[src/rtl/mux_n_pipe.sv]
// N-input, W-bit registered selector feeding a STAGES-deep valid-tagged pipeline.
// Optional macro MUX_N_PIPE_ZERO_SQUASH_EN turns captures of a zero destination into bubbles.
module mux_n_pipe #(
  parameter int unsigned WIDTH  = 5,
  parameter int unsigned NUM_IN = 3,
  parameter int unsigned SEL_W  = 2,
  parameter int unsigned STAGES = 1
) (
  input  logic                    clk,
  input  logic                    reset,
  input  logic [NUM_IN*WIDTH-1:0] in_bus,
  input  logic [SEL_W-1:0]        sel,
  input  logic                    in_valid,
  input  logic                    stall,
  input  logic                    flush,
  output logic [WIDTH-1:0]        out_data,
  output logic                    out_valid,
  output logic                    sel_err
);

  logic [WIDTH-1:0]             pick_c;
  logic                         sel_oor_c;
  logic                         cap_valid_c;
  logic [STAGES-1:0][WIDTH-1:0] data_q;
  logic [STAGES-1:0]            valid_q;

  // Input 0 is the fallback for any select that names no input.
  always_comb begin
    pick_c = in_bus[WIDTH-1:0];
    for (int unsigned i = 0; i < NUM_IN; i++) begin
      if (sel == SEL_W'(i)) pick_c = in_bus[i*WIDTH +: WIDTH];
    end
  end

  assign sel_oor_c = (32'(sel) >= NUM_IN);

`ifdef MUX_N_PIPE_ZERO_SQUASH_EN
  assign cap_valid_c = in_valid & (pick_c != '0);
`else
  assign cap_valid_c = in_valid;
`endif

  // Pipeline: flush beats stall beats advance.
  always_ff @(posedge clk or posedge reset) begin
    if (reset) begin
      data_q  <= '0;
      valid_q <= '0;
    end else if (flush) begin
      data_q  <= '0;
      valid_q <= '0;
    end else if (!stall) begin
      data_q[0]  <= pick_c;
      valid_q[0] <= cap_valid_c;
      for (int unsigned k = 1; k < STAGES; k++) begin
        data_q[k]  <= data_q[k-1];
        valid_q[k] <= valid_q[k-1];
      end
    end
  end

  // Sticky out-of-range flag, only on advancing edges with a valid request.
  always_ff @(posedge clk or posedge reset) begin
    if (reset) begin
      sel_err <= 1'b0;
    end else if (!flush && !stall && in_valid && sel_oor_c) begin
      sel_err <= 1'b1;
    end
  end

  assign out_data  = data_q[STAGES-1];
  assign out_valid = valid_q[STAGES-1];

endmodule

[config.mk]
export PLATFORM = asap7
export DESIGN_NAME = mux_n_pipe
export DESIGN_NICKNAME = d
export VERILOG_FILES = /design/src/rtl/mux_n_pipe.sv
export SDC_FILE = /design/constraint.sdc
export NUM_CORES = 1
export LEC_CHECK = 0
export ABC_AREA = 1
export BUFFER_PORTS_ARGS = -buffer_cell BUFx4_ASAP7_75t_R
export CELL_PAD_IN_SITES_DETAIL_PLACEMENT = 1
export CELL_PAD_IN_SITES_GLOBAL_PLACEMENT = 1
export CORE_MARGIN = 1
export CORE_UTILIZATION = 35
export CORNER = WC
export CTS_CLUSTER_DIAMETER = 25
export DETAILED_ROUTE_END_ITERATION = 8
export PLACE_DENSITY = 0.9
export SETUP_SLACK_MARGIN = 50.0
export SLEW_MARGIN = 10
export SYNTH_ARGS = -nofsm -noshare
export SYNTH_HDL_FRONTEND = slang
export SYNTH_SLANG_ARGS = --single-unit
[constraint.sdc]
# times in ps, capacitances in fF
create_clock -name clk -period 210 [get_ports clk]
set_input_delay 21 -clock clk [delete_from_list [all_inputs] [get_ports clk]]
set_output_delay 21 -clock clk [all_outputs]
set_load 2 [all_outputs]
## Word-level counts from Yosys, hierarchy flattened

Index checks and enable logic that the tools add are counted.

- Register bits after elaboration: 7
- Bits in latches: 0
- RAM bits: 0
- ROM bits: 0
- Output and inout port bits: 7
- Logic and storage cells: 18
- Memories: 0

- Add/subtract/negate cells: 0
- Multiply operators: 0
- Div/mod/pow operators: 0
- Magnitude comparators: 1
- Eq/ne operators: 3
- Shift-type cells: 0
- Multiplexer cells: 6
- Bitwise gates (word level): 0
- Reduce and logical (&&, ||, !) cells: 5

Operators by type and width:

| operator | count |
|---|---|
| 2-to-1 mux 5 bit | 4 |
| logical AND 1 bit | 3 |
| equality test 2 x 1 -> 1 bit (second input constant) | 1 |
| equality test 2 bit (second input constant) | 1 |
| >= comparator 2 bit (second input constant) | 1 |
| zero test 1 bit | 2 |
| 2-to-1 mux 1 bit | 2 |
| inequality test 2 x 1 -> 1 bit (second input constant) | 1 |

## Logic depth before layout (Yosys ltp)

Gate-level depths: netlist of the first run.

- Depth in word-level cells: 5
- Gate-level depth with buffers: 5

## Worst setup path after synthesis of the first run

OpenSTA, ideal clock, no wires.

- Path type: in2reg
- Start: in sel[1]
- End: reg data_q (netlist bit out_data[0])
- Library setup time: 36.7 ps
- Data arrival time: 152.3 ps
- Data required time: 173.3 ps
- Slack: 21.0 ps
- Cell stages on the path: 5
- Path buffers: 1
- Path through: BUFx12f -> INVx11 -> NOR2x2 -> AO21x1 -> OAI21x1

- Word-level cells in the longest chain between the ends: 5
- Elaborated cells between the ends (all ways): 6
- Those cells by class: eq/ne (2); mux (4)

RTL lines:

| item | RTL line | RTL |
|---|---|---|
| start, declared | 12 | `input logic [SEL_W-1:0] sel,` |
| equality test 2 x 1 -> 1 bit | 31 | `if (sel == SEL_W'(i)) pick_c = in_bus[i*WIDTH +: WIDTH];` |
| 2-to-1 mux 5 bit | 31 |  |
| 2-to-1 mux 5 bit (*) | 31 |  |
| 2-to-1 mux 5 bit (*) | 51 | `end else if (!stall) begin` |
| 2-to-1 mux 5 bit (*) | 48 | `end else if (flush) begin` |
| end signal, assigned by index | 55 | `data_q[k] <= data_q[k-1];` |
| end, declared | 24 | `logic [STAGES-1:0][WIDTH-1:0] data_q;` |

Mark *: on every way between the ends. The rest lies on a longest branch, timed or not. The select of a mux whose other input is x is not followed.
A chain may end at the register's enable or synchronous reset.

## Worst setup path after layout of the first run

- Start: reg data_q (netlist bit out_data[4])
- End: out out_data[4]

RTL lines:

| item | RTL line | RTL |
|---|---|---|
| end, declared | 16 | `output logic [WIDTH-1:0] out_data,` |

No word-level cell between the ends.

==> flow_metrics.env, run 1 <==
export IMPL_synth_avg_cell_area_um2=0.118
export IMPL_slew_limit_headroom_pct=52.6
export IMPL_maxCapViolCount=0
export IMPL_slew_violations=0
export IMPL_crit_required_ps=189
export IMPL_final_area_um2=14.4
export IMPL_grt_use_total_pct=5.41
export IMPL_numPortBuffers=28
export IMPL_cp_start_kind="flop"
export IMPL_worst_pin_slew_ps=152
export IMPL_drt_pass1_iterations=2
export IMPL_yosysUniqueCellTypes=15
export IMPL_nNetsFinal=146
export IMPL_multi_input_area_um2=4.33
export IMPL_grt_pass1_vias=804
export IMPL_detail_route_antenna_nets=0
export IMPL_p_leak_nw=170
export IMPL_fp_dieH_um=6.99
export IMPL_dr_first_iter_drc_count=13
export IMPL_num_io_pins=29
export IMPL_synth_flop_cell="DFFASRHQNx1"
export IMPL_outcome="complete, but fails checks"
export IMPL_cts_root_buf="BUFx2"
export IMPL_fill_cells=203
export IMPL_postLayoutSetupSlackWorst_ps=-7.24
export IMPL_p_per_area_nw_per_um2=6770
export IMPL_wl_per_cell_um=1.14
export IMPL_synth_compound_area_share_pct=27.1
export IMPL_crit_arrival_ps=196
export IMPL_gp_congestion=0.457
export IMPL_yosys_area_top_type_share_pct=30.5
export IMPL_clockBufferDepth=2
export IMPL_setup_violations=7
export IMPL_cp_startpoint="out_data[4]"
export IMPL_synth_xor_area_share_pct=0
export IMPL_reg2reg_setup_slack_ps=4
export IMPL_vias_per_cell=4.53
export IMPL_htree_levels=1
export IMPL_clkLatencyLatePin_ps=54
export IMPL_yosysWarnings=1
export IMPL_synth_comb_area_leader="compound AO/OA/AOI/OAI gates"
export IMPL_synth_area_leaders="DFFASRHQNx1, OAI21x1, INVx1, NAND3x1, AO21x1"
export IMPL_cp_num_cells=2
export IMPL_hold_class="in2async"
export IMPL_drc=0
export IMPL_synthArstFlopShare_pct=100
export IMPL_vias=720
export IMPL_violations="negative setup slack"
export IMPL_reg2reg_to="out_data[3]"
export IMPL_core_area_um2=23.9
export IMPL_syn_inst=74
export IMPL_grt_overflow_total=0
export IMPL_power_w=0.0000972
export IMPL_drt_m2_wl_um=63
export IMPL_ys_seq_elements=7
export IMPL_netlist_area_um2=8.70
export IMPL_cp_max_fo=2
export IMPL_synthTopCellsByCount="INVx1, OAI21x1, AO21x1, DFFASRHQNx1, NAND2x1"
export IMPL_tritoncts="built"
export IMPL_yosysTopAreaCell="DFFASRHQNx1"
export IMPL_fin_crit_ps=217
export IMPL_areaGrowthSynthToFinish_pct=65.0
export IMPL_dieArea_um2=48.8
export IMPL_stdcell_count=159
export IMPL_reg2reg_from="out_data[3]"
export IMPL_crit_chain="INVx2 -> BUFx6f"
export IMPL_start_util_pct=36.4
export IMPL_slowest_stage="DFFASRHQNx1"
export IMPL_top_layer="M5"
export IMPL_grt_start_max_net_pins=11
export IMPL_seqCellArea_um2=2.65
export IMPL_path_clk_slew_ps=22
export IMPL_rows=18
export IMPL_crit_path_max_incr_delay_ps=94
export IMPL_placed_area_um2=12.8
export IMPL_dp_hpwl_um=161
export IMPL_endpoint_kind="primary output"
export IMPL_vdd_drop_max_mv=2.95
export IMPL_cts_made_buffers=3
export IMPL_synthAdderAreaFrac_pct=0
export IMPL_crit_family="flip-flops"
export IMPL_crit_buf_inv=2
export IMPL_min_period_over_period_pct=103
export IMPL_reg2reg_depth=4
export IMPL_wirelength_um=181
export IMPL_synthSimpleGateAreaFrac_pct=19.9
export IMPL_die_w_um=6.99
export IMPL_wl_m4_um=17
export IMPL_path_class="reg2out"
export IMPL_antenna_cells=0
export IMPL_grt_setup_unrepaired="yes"
export IMPL_grt_pass1_wl_um=335
export IMPL_layout_drive_gt1_share_pct=48.0
export IMPL_fin_skew_ps=0
export IMPL_synth_seq_area_share_pct=30.5
export IMPL_dp_cells=147
export IMPL_hold_viol_final=0
export IMPL_clock_sink_count=7
export IMPL_dr_wl_m3_um=89
export IMPL_yosys_cell_count_top_type="INVx1"
export IMPL_max_freq_mhz=4600
==> worst reg2reg max path, stage delays in order, from the launching register on <==
cell and delay (ps):
DFFASRHQNx1 92, INVx2 21, BUFx2 31, NAND2x1 16, OAI21x1 17
==> repair_timing <==
action                                  in CTS  in global routing
cloned                                       0                  0
endpoints found under the setup margin      14                 14
setup buffers                                7                  0
hold buffers                                 1                  0
endpoints found under the hold margin        7                  0
gates resized for setup                     19                 10
==> state kept, by name, summed over array words and instances (netlist names) <==
name and cells:
out_data 5, out_valid 1, sel_err 1
==> how the worst max path moves through the flow <==
stage,end
3_5_place_dp,out_data[3]
6_report,out_data[4]
2_1_floorplan,out_data[0]
5_1_grt,out_data[3]
4_1_cts,out_data[4]
3_3_place_gp,out_data[1]
==> cells in the final DEF, fill, tap and decap left out <==
cell type    count
BUFx4           21
AO21x1           7
INVx1           19
INVx11           1
NOR2x2           1
AND2x2           1
NAND2x2          4
OAI21x1         10
TIEHIx1          7
AOI21x1          5
BUFx6f           8
NAND3x1          5
BUFx3            8
BUFx2            8
AND3x1           1
DFFASRHQNx1      7
INVx2            7
NAND2x1          2
NOR2x1           1
==> power breakdown <==
group,internal (W),total (W),leakage (nW),switching (W)
Combinational,0.0000243,0.0000445,151,0.0000201
Clock,0.0000149,0.0000257,3.77,0.0000109
Sequential,0.0000256,0.0000269,15.2,0.00000133
Total,0.0000647,0.0000972,170,0.0000323
==> layer usage <==
metal | vias up | track usage, %
M6 | 0 | 0
M4 | 17 | 2.78
M2 | 353 | 10.1
M1 | 310 | -
M3 | 40 | 11.0
M5 | 0 | 2.67
M7 | - | 0
==> cell families (layout without fill, tap and decap cells) <==
family	Yosys count	after routing
buffers and inverters	29	72
AO/OA/AOI/OAI	22	22
AND/OR/NAND/NOR	15	15
flip-flops	7	7
other	1	7
==> stage by stage <==
| step | utilization (%) | setup slack [ps] | hold slack, ps | TNS [ps] |
|---|---|---|---|---|
| 4_1_cts | 59.1 | -10.6 | 21.0 | -63.7 |
| 2_1_floorplan | - | 22.4 | 15.5 | 0 |
| 3_3_place_gp | 53.5 | -0.856 | 61.1 | -2.46 |
| 3_5_place_dp | 53.5 | -4.29 | 60.5 | -16.3 |
| 6_report | 60.1 | -7.24 | 22.1 | -42.0 |
| 5_1_grt | 60.1 | -17.6 | 22.9 | -110 |
==> final cells by class <==
cell class,instances,share of cell area (%)
sequential,7,18.5
timing repair buffer,41,29.9
inverter,27,9.95
tap,36,7.31
tie,7,2.13
clock buffer,4,2.03
multi-input combinational,37,30.2
No activity file was read; power rests on OpenSTA's default activity.
==> inputs of run 2 (changes only) <==
--- a/config.mk
+++ b/config.mk
@@ -5,16 +5,17 @@
 export SDC_FILE = /design/constraint.sdc
 export NUM_CORES = 1
 export LEC_CHECK = 0
-export ABC_AREA = 1
 export BUFFER_PORTS_ARGS = -buffer_cell BUFx4_ASAP7_75t_R
+export CAP_MARGIN = 0
 export CELL_PAD_IN_SITES_DETAIL_PLACEMENT = 1
 export CELL_PAD_IN_SITES_GLOBAL_PLACEMENT = 1
 export CORE_MARGIN = 1
 export CORE_UTILIZATION = 35
 export CORNER = WC
+export CTS_BUF_LIST = BUFx16f_ASAP7_75t_R
 export CTS_CLUSTER_DIAMETER = 25
 export DETAILED_ROUTE_END_ITERATION = 8
-export PLACE_DENSITY = 0.9
+export PLACE_DENSITY = 0.89
 export SETUP_SLACK_MARGIN = 50.0
 export SLEW_MARGIN = 10
 export SYNTH_ARGS = -nofsm -noshare
==> run 2 against run 1 <==
  * The run still ends with negative setup slack unresolved
  * Area after synthesis decreased by 4.2%
  * Global-route usage is essentially flat
  * Critical endpoint is now sel_err
  * First-iteration DRC count fell by 62%
  * Setup slack better by 4.8 ps
==> flow_metrics.env, run 2 <==
export IMPL_drt_pass1_iterations=2
export IMPL_vias=612
export IMPL_dpl_worst_slack_ps=-18.9
export IMPL_grt_use_total_pct=5.43
export IMPL_min_period_over_period_pct=101
export IMPL_num_io_pins=29
export IMPL_wirelength_um=190
export IMPL_core_area_um2=22.1
export IMPL_synth_area_leaders="DFFASRHQNx1, AO211x2, AND2x2, AO32x1, BUFx3"
export IMPL_dieArea_um2=47.3
export IMPL_outcome="complete, but fails checks"
export IMPL_wl_m4_um=10
export IMPL_synthTopCellsByCount="AND2x2, AO211x2, INVx1, DFFASRHQNx1, BUFx3"
export IMPL_numPortBuffers=28
export IMPL_placed_area_um2=12.0
export IMPL_violations="negative setup slack"
export IMPL_grt_pass1_wl_um=320
export IMPL_tritoncts="built"
export IMPL_grt_setup_unrepaired="yes"
export IMPL_slew_limit_headroom_pct=72.6
export IMPL_synth_flop_cell="DFFASRHQNx1"
export IMPL_hold_ws_ps=7.93
export IMPL_hold_viol_final=0
export IMPL_fin_crit_ps=212
export IMPL_gp_congestion=0.458
export IMPL_max_freq_mhz=4710
export IMPL_crit_required_ps=189
export IMPL_dr_first_iter_drc_count=5
export IMPL_synth_seq_area_share_pct=31.8
export IMPL_final_cell_mix="BUFx4, AND2x2, AO211x2, INVx2, BUFx6f"
export IMPL_cp_max_fo=2
export IMPL_start_util_pct=37.8
export IMPL_rows=17
export IMPL_fin_skew_ps=0
export IMPL_dr_wl_m3_um=94
export IMPL_dp_cells=121
export IMPL_syn_inst=59
export IMPL_drt_m2_wl_um=66
export IMPL_setup_violations=2
export IMPL_netlist_area_um2=8.34
export IMPL_clkLatencyLatePin_ps=47
export IMPL_dp_hpwl_um=147
export IMPL_yosysWarnings=1
export IMPL_nNetsFinal=119
export IMPL_clockBufferDepth=2
export IMPL_yosysUniqueCellTypes=13
export IMPL_endpoint_kind="primary output"
export IMPL_largest_reg_flops=5
export IMPL_cts_made_buffers=3
export IMPL_grt_start_max_net_pins=12
export IMPL_cp_start_kind="flop"
export IMPL_areaGrowthSynthToFinish_pct=65.4
export IMPL_clock_sink_count=7
export IMPL_yosysTopAreaCell="DFFASRHQNx1"
export IMPL_crit_arrival_ps=191
export IMPL_slew_violations=0
export IMPL_grt_pass1_vias=711
export IMPL_stdcell_count=130
export IMPL_vdd_drop_max_mv=6.12
export IMPL_layout_drive_gt1_share_pct=72.9
export IMPL_p_leak_nw=174
export IMPL_fill_cells=159
export IMPL_worst_pin_slew_ps=87.6
export IMPL_cts_root_buf="BUFx16f"
export IMPL_ys_seq_elements=7
export IMPL_layout_commonest_cell="BUFx4"
export IMPL_hold_class="in2async"
export IMPL_drc=0
export IMPL_final_area_um2=13.8
export IMPL_synthArstFlopShare_pct=100
export IMPL_maxCapViolCount=0
export IMPL_htree_levels=1
export IMPL_fp_dieH_um=6.88
export IMPL_postLayoutSetupSlackWorst_ps=-2.46
export IMPL_p_per_area_nw_per_um2=11700
export IMPL_grt_overflow_total=0
export IMPL_yosys_area_top_type_share_pct=31.8
export IMPL_final_util_pct=62.5
export IMPL_detail_route_antenna_nets=0
export IMPL_synth_avg_cell_area_um2=0.141
export IMPL_antenna_cells=0
export IMPL_yosys_cell_count_top_type="AND2x2"
export IMPL_path_clk_slew_ps=11
export IMPL_wl_per_cell_um=1.46
export IMPL_vias_per_cell=4.71
export IMPL_path_class="reg2out"
export IMPL_die_w_um=6.88
## run 2: area by class of cell
cell class	count	area (µm²)	share of cell area (%)
multi-input combinational	32	4.42	32.0
tie	7	0.306	2.22
tap	34	0.991	7.19
inverter	12	0.671	4.86
clock buffer	3	0.962	6.98
clock inverter	1	0.0437	0.317
timing repair buffer	34	3.75	27.2
sequential	7	2.65	19.2
## run 2: layer usage
layer / global-route usage (%) / up-vias / part of all wire (%)
M2: 9.54 / 297 / 35
M4: 1.72 / 18 / 5.3
M6: 0 / 0 / 0
M5: 5.17 / 0 / 10
M1: - / 261 / -
M3: 10.5 / 36 / 49
M7: 0 / - / 0
## run 2: stage by stage
stage	total power (W)	TNS, ps
final	0.000161	-2.68
after floorplan	0.0000469	0
after detailed placement	0.0000600	-89.0
after global placement	0.0000592	-62.6
after CTS	0.000160	0
after global routing	0.000166	-13.0
## run 2: worst paths after layout
path	slack, ps	from	cells past startpoint	endpoint
min in group clk	22	flush	3	out_valid
max in group asynchronous	183	reset	2	out_data[3]
setup reg to reg	6	out_valid	3	out_valid
hold / removal	8	reset	2	out_data[2]
setup / recovery	-2	sel_err	2	sel_err
hold reg to reg	112	out_data[4]	2	out_data[4]
## run 2: power breakdown
part           switching [W]   total, W  internal, W  leakage (nW)
registers         0.00000140  0.0000268    0.0000254          15.0
clock network      0.0000180  0.0000955    0.0000775          21.6
logic              0.0000146  0.0000386    0.0000239           137
total              0.0000340   0.000161     0.000127           174
## run 2: what timing repair did
action / 4_1_cts / 5_1_grt
hold buffers: 0 / 0
setup buffers: 5 / 0
setup endpoints to repair: 14 / 14
resized for setup: 17 / 2
pin swaps: 0 / 2
## run 2: worst max-delay path: stages (launching register included)
cell	delay (ps)
DFFASRHQNx1	92
INVx2	23
BUFx6f	28
## run 2: logic make-up after synthesis
group	count (synthesis)	share of synthesized area [%]
buf+inv	19	14.7
compound gates	17	37.2
simple gates	15	15.7
flops	7	31.8
other cells	1	0.524
==> inputs of run 3 (changes only) <==
==> constraint.sdc (replaced) <==
# times in ps, capacitances in fF
create_clock -name clk -period 210 [get_ports clk]
set_input_delay 42 -clock clk [delete_from_list [all_inputs] [get_ports clk]]
set_output_delay 42 -clock clk [all_outputs]
set_load 2 [all_outputs]
==> run 3 against run 2 <==
  * The run still ends with negative setup slack unresolved
  * Power rose by 2.2%
  * Via count rose by 5.4%
  * Register-to-register slack got worse by 11 ps
  * Critical endpoint is now out_valid
  * Largest cell class unchanged
  * Largest power group unchanged
==> flow_metrics.env, run 3 (same netlist as run 2, synthesis figures left out) <==
export IMPL_fin_skew_ps=0
export IMPL_clkLatencyLatePin_ps=47
export IMPL_core_area_um2=22.1
export IMPL_dr_wl_m3_um=111
export IMPL_die_w_um=6.88
export IMPL_grt_start_max_net_pins=11
export IMPL_cp_max_fo=2
export IMPL_slew_limit_headroom_pct=72.7
export IMPL_cts_made_buffers=3
export IMPL_path_class="reg2out"
export IMPL_p_sw_share_pct=20.9
export IMPL_cts_hold_repair_buffers=0
export IMPL_grt_pass1_vias=704
export IMPL_reg2reg_depth=4
export IMPL_htree_levels=1
export IMPL_drc=0
export IMPL_min_period_over_period_pct=111
export IMPL_largest_reg_flops=5
export IMPL_wirelength_um=204
export IMPL_cts_root_buf="BUFx16f"
export IMPL_final_cell_mix="BUFx4, AO211x2, AND2x4, BUFx6f, BUFx3"
export IMPL_maxCapViolCount=0
export IMPL_areaGrowthSynthToFinish_pct=75.0
export IMPL_endpoint_kind="primary output"
export IMPL_hold_ws_ps=29.8
export IMPL_hold_viol_final=0
export IMPL_path_clk_slew_ps=10
export IMPL_fin_crit_ps=233
export IMPL_clkPwrFrac_pct=57.6
export IMPL_vias=645
export IMPL_fp_dieH_um=6.88
export IMPL_drt_pass1_iterations=2
export IMPL_gp_congestion=0.458
export IMPL_reg2reg_from="sel_err"
export IMPL_outcome="complete, but fails checks"
export IMPL_numPortBuffers=28
export IMPL_slew_violations=0
export IMPL_layout_commonest_cell="BUFx4"
export IMPL_grt_use_total_pct=5.43
export IMPL_setup_tns_ps=-139
export IMPL_worst_pin_slew_ps=87.5
export IMPL_dr_first_iter_drc_count=15
export IMPL_p_per_area_nw_per_um2=11300
export IMPL_drt_m2_wl_um=66
export IMPL_postLayoutSetupSlackWorst_ps=-23.4
export IMPL_wl_m4_um=16
export IMPL_seq_power_share_pct=16.2
export IMPL_hold_class="in2async"
export IMPL_stdcell_count=133
export IMPL_p_int_w=0.000130
export IMPL_crit_required_ps=168
export IMPL_setup_violations=9
export IMPL_dp_cells=122
export IMPL_start_util_pct=37.8
export IMPL_reg2reg_setup_slack_ps=-5
export IMPL_violations="negative setup slack"
export IMPL_wl_per_cell_um=1.53
export IMPL_tritoncts="built"
export IMPL_antenna_cells=0
export IMPL_layout_drive_gt1_share_pct=72.7
export IMPL_nNetsFinal=122
export IMPL_dp_hpwl_um=155
export IMPL_p_leak_nw=192
export IMPL_grt_setup_unrepaired="yes"
export IMPL_power_frac_comb_pct=26.2
export IMPL_clockBufferDepth=2
export IMPL_vias_per_cell=4.85
export IMPL_dieArea_um2=47.3
export IMPL_rows=17
export IMPL_clock_sink_count=7
export IMPL_vdd_drop_max_mv=9.32
export IMPL_crit_arrival_ps=191
export IMPL_grt_overflow_total=0
export IMPL_final_util_pct=66.2
export IMPL_grt_pass1_wl_um=331
export IMPL_detail_route_antenna_nets=0
export IMPL_p_sw_w=0.0000343
export IMPL_max_freq_mhz=4280
export IMPL_reg2reg_to="sel_err"
export IMPL_num_io_pins=29
export IMPL_cp_start_kind="flop"
-- run 3: cell count changes in the layout (fill, tap and decap cells not counted), sizes merged --
| cell | before | now |
|---|---|---|
| BUF | 37 | 40 |
-- run 3: timing repair --
action                                  CTS  global route
hold endpoints to repair                  0             0
setup buffers                             6             1
endpoints found under the setup margin   14            14
gates resized for setup                  17             8
-- run 3: power by group through the flow --
stage / clock network [W] / registers, W / logic (W)
6_report: 0.0000947 / 0.0000266 / 0.0000431
5_1_grt: 0.0000975 / 0.0000267 / 0.0000449
4_1_cts: 0.0000956 / 0.0000264 / 0.0000412
3_5_place_dp: 0 / 0.0000266 / 0.0000358
3_3_place_gp: 0 / 0.0000265 / 0.0000352
2_1_floorplan: 0 / 0.0000265 / 0.0000228
-- run 3: metal layers --
| layer | vias up | part of all wire [%] | global-route usage [%] |
|---|---|---|---|
| M1 | 267 | - | - |
| M2 | 326 | 32 | 9.45 |
| M3 | 37 | 54 | 11.8 |
| M4 | 15 | 7.8 | 2.23 |
| M5 | 0 | 4.9 | 2.98 |
| M6 | 0 | 0 | 0 |
| M7 | - | 0 | 0 |
-- run 3: critical path: stages (launching register included) --
cell	delay, ps
DFFASRHQNx1	91
INVx2	24
BUFx6f	28
-- run 3: how the worst max path moves through the flow --
stage / to / startpoint / slack (ps)
floorplan: out_data[0] / sel[0] / -0.5
global placement: out_data[3] / sel[0] / -27
detailed placement: out_data[1] / sel[0] / -30
CTS: out_data[4] / out_data[4] / -23
global route: out_valid / out_valid / -30
finish: out_valid / out_valid / -23
-- run 3: layout make-up --
| type | instances | area [µm²] |
|---|---|---|
| multi-input cells | 32 | 4.94 |
| repair buffers | 37 | 4.01 |
| fillers | 172 | 7.46 |
| well taps | 34 | 0.991 |
| flip-flops and latches | 7 | 2.65 |
| clock inverters | 1 | 0.0437 |
| tie cells | 7 | 0.306 |
| inverters | 12 | 0.685 |
| clock buffers | 3 | 0.962 |
-- run 3: metrics by stage --
step / area, µm² / total power (W) / setup WS, ps
after global placement: 12.6 / 0.0000617 / -27.2
after floorplan: 9.37 / 0.0000493 / -0.487
final: 14.6 / 0.000164 / -23.4
after CTS: 14.4 / 0.000163 / -23.2
after detailed placement: 12.6 / 0.0000624 / -30.1
after global routing: 14.6 / 0.000169 / -30.0
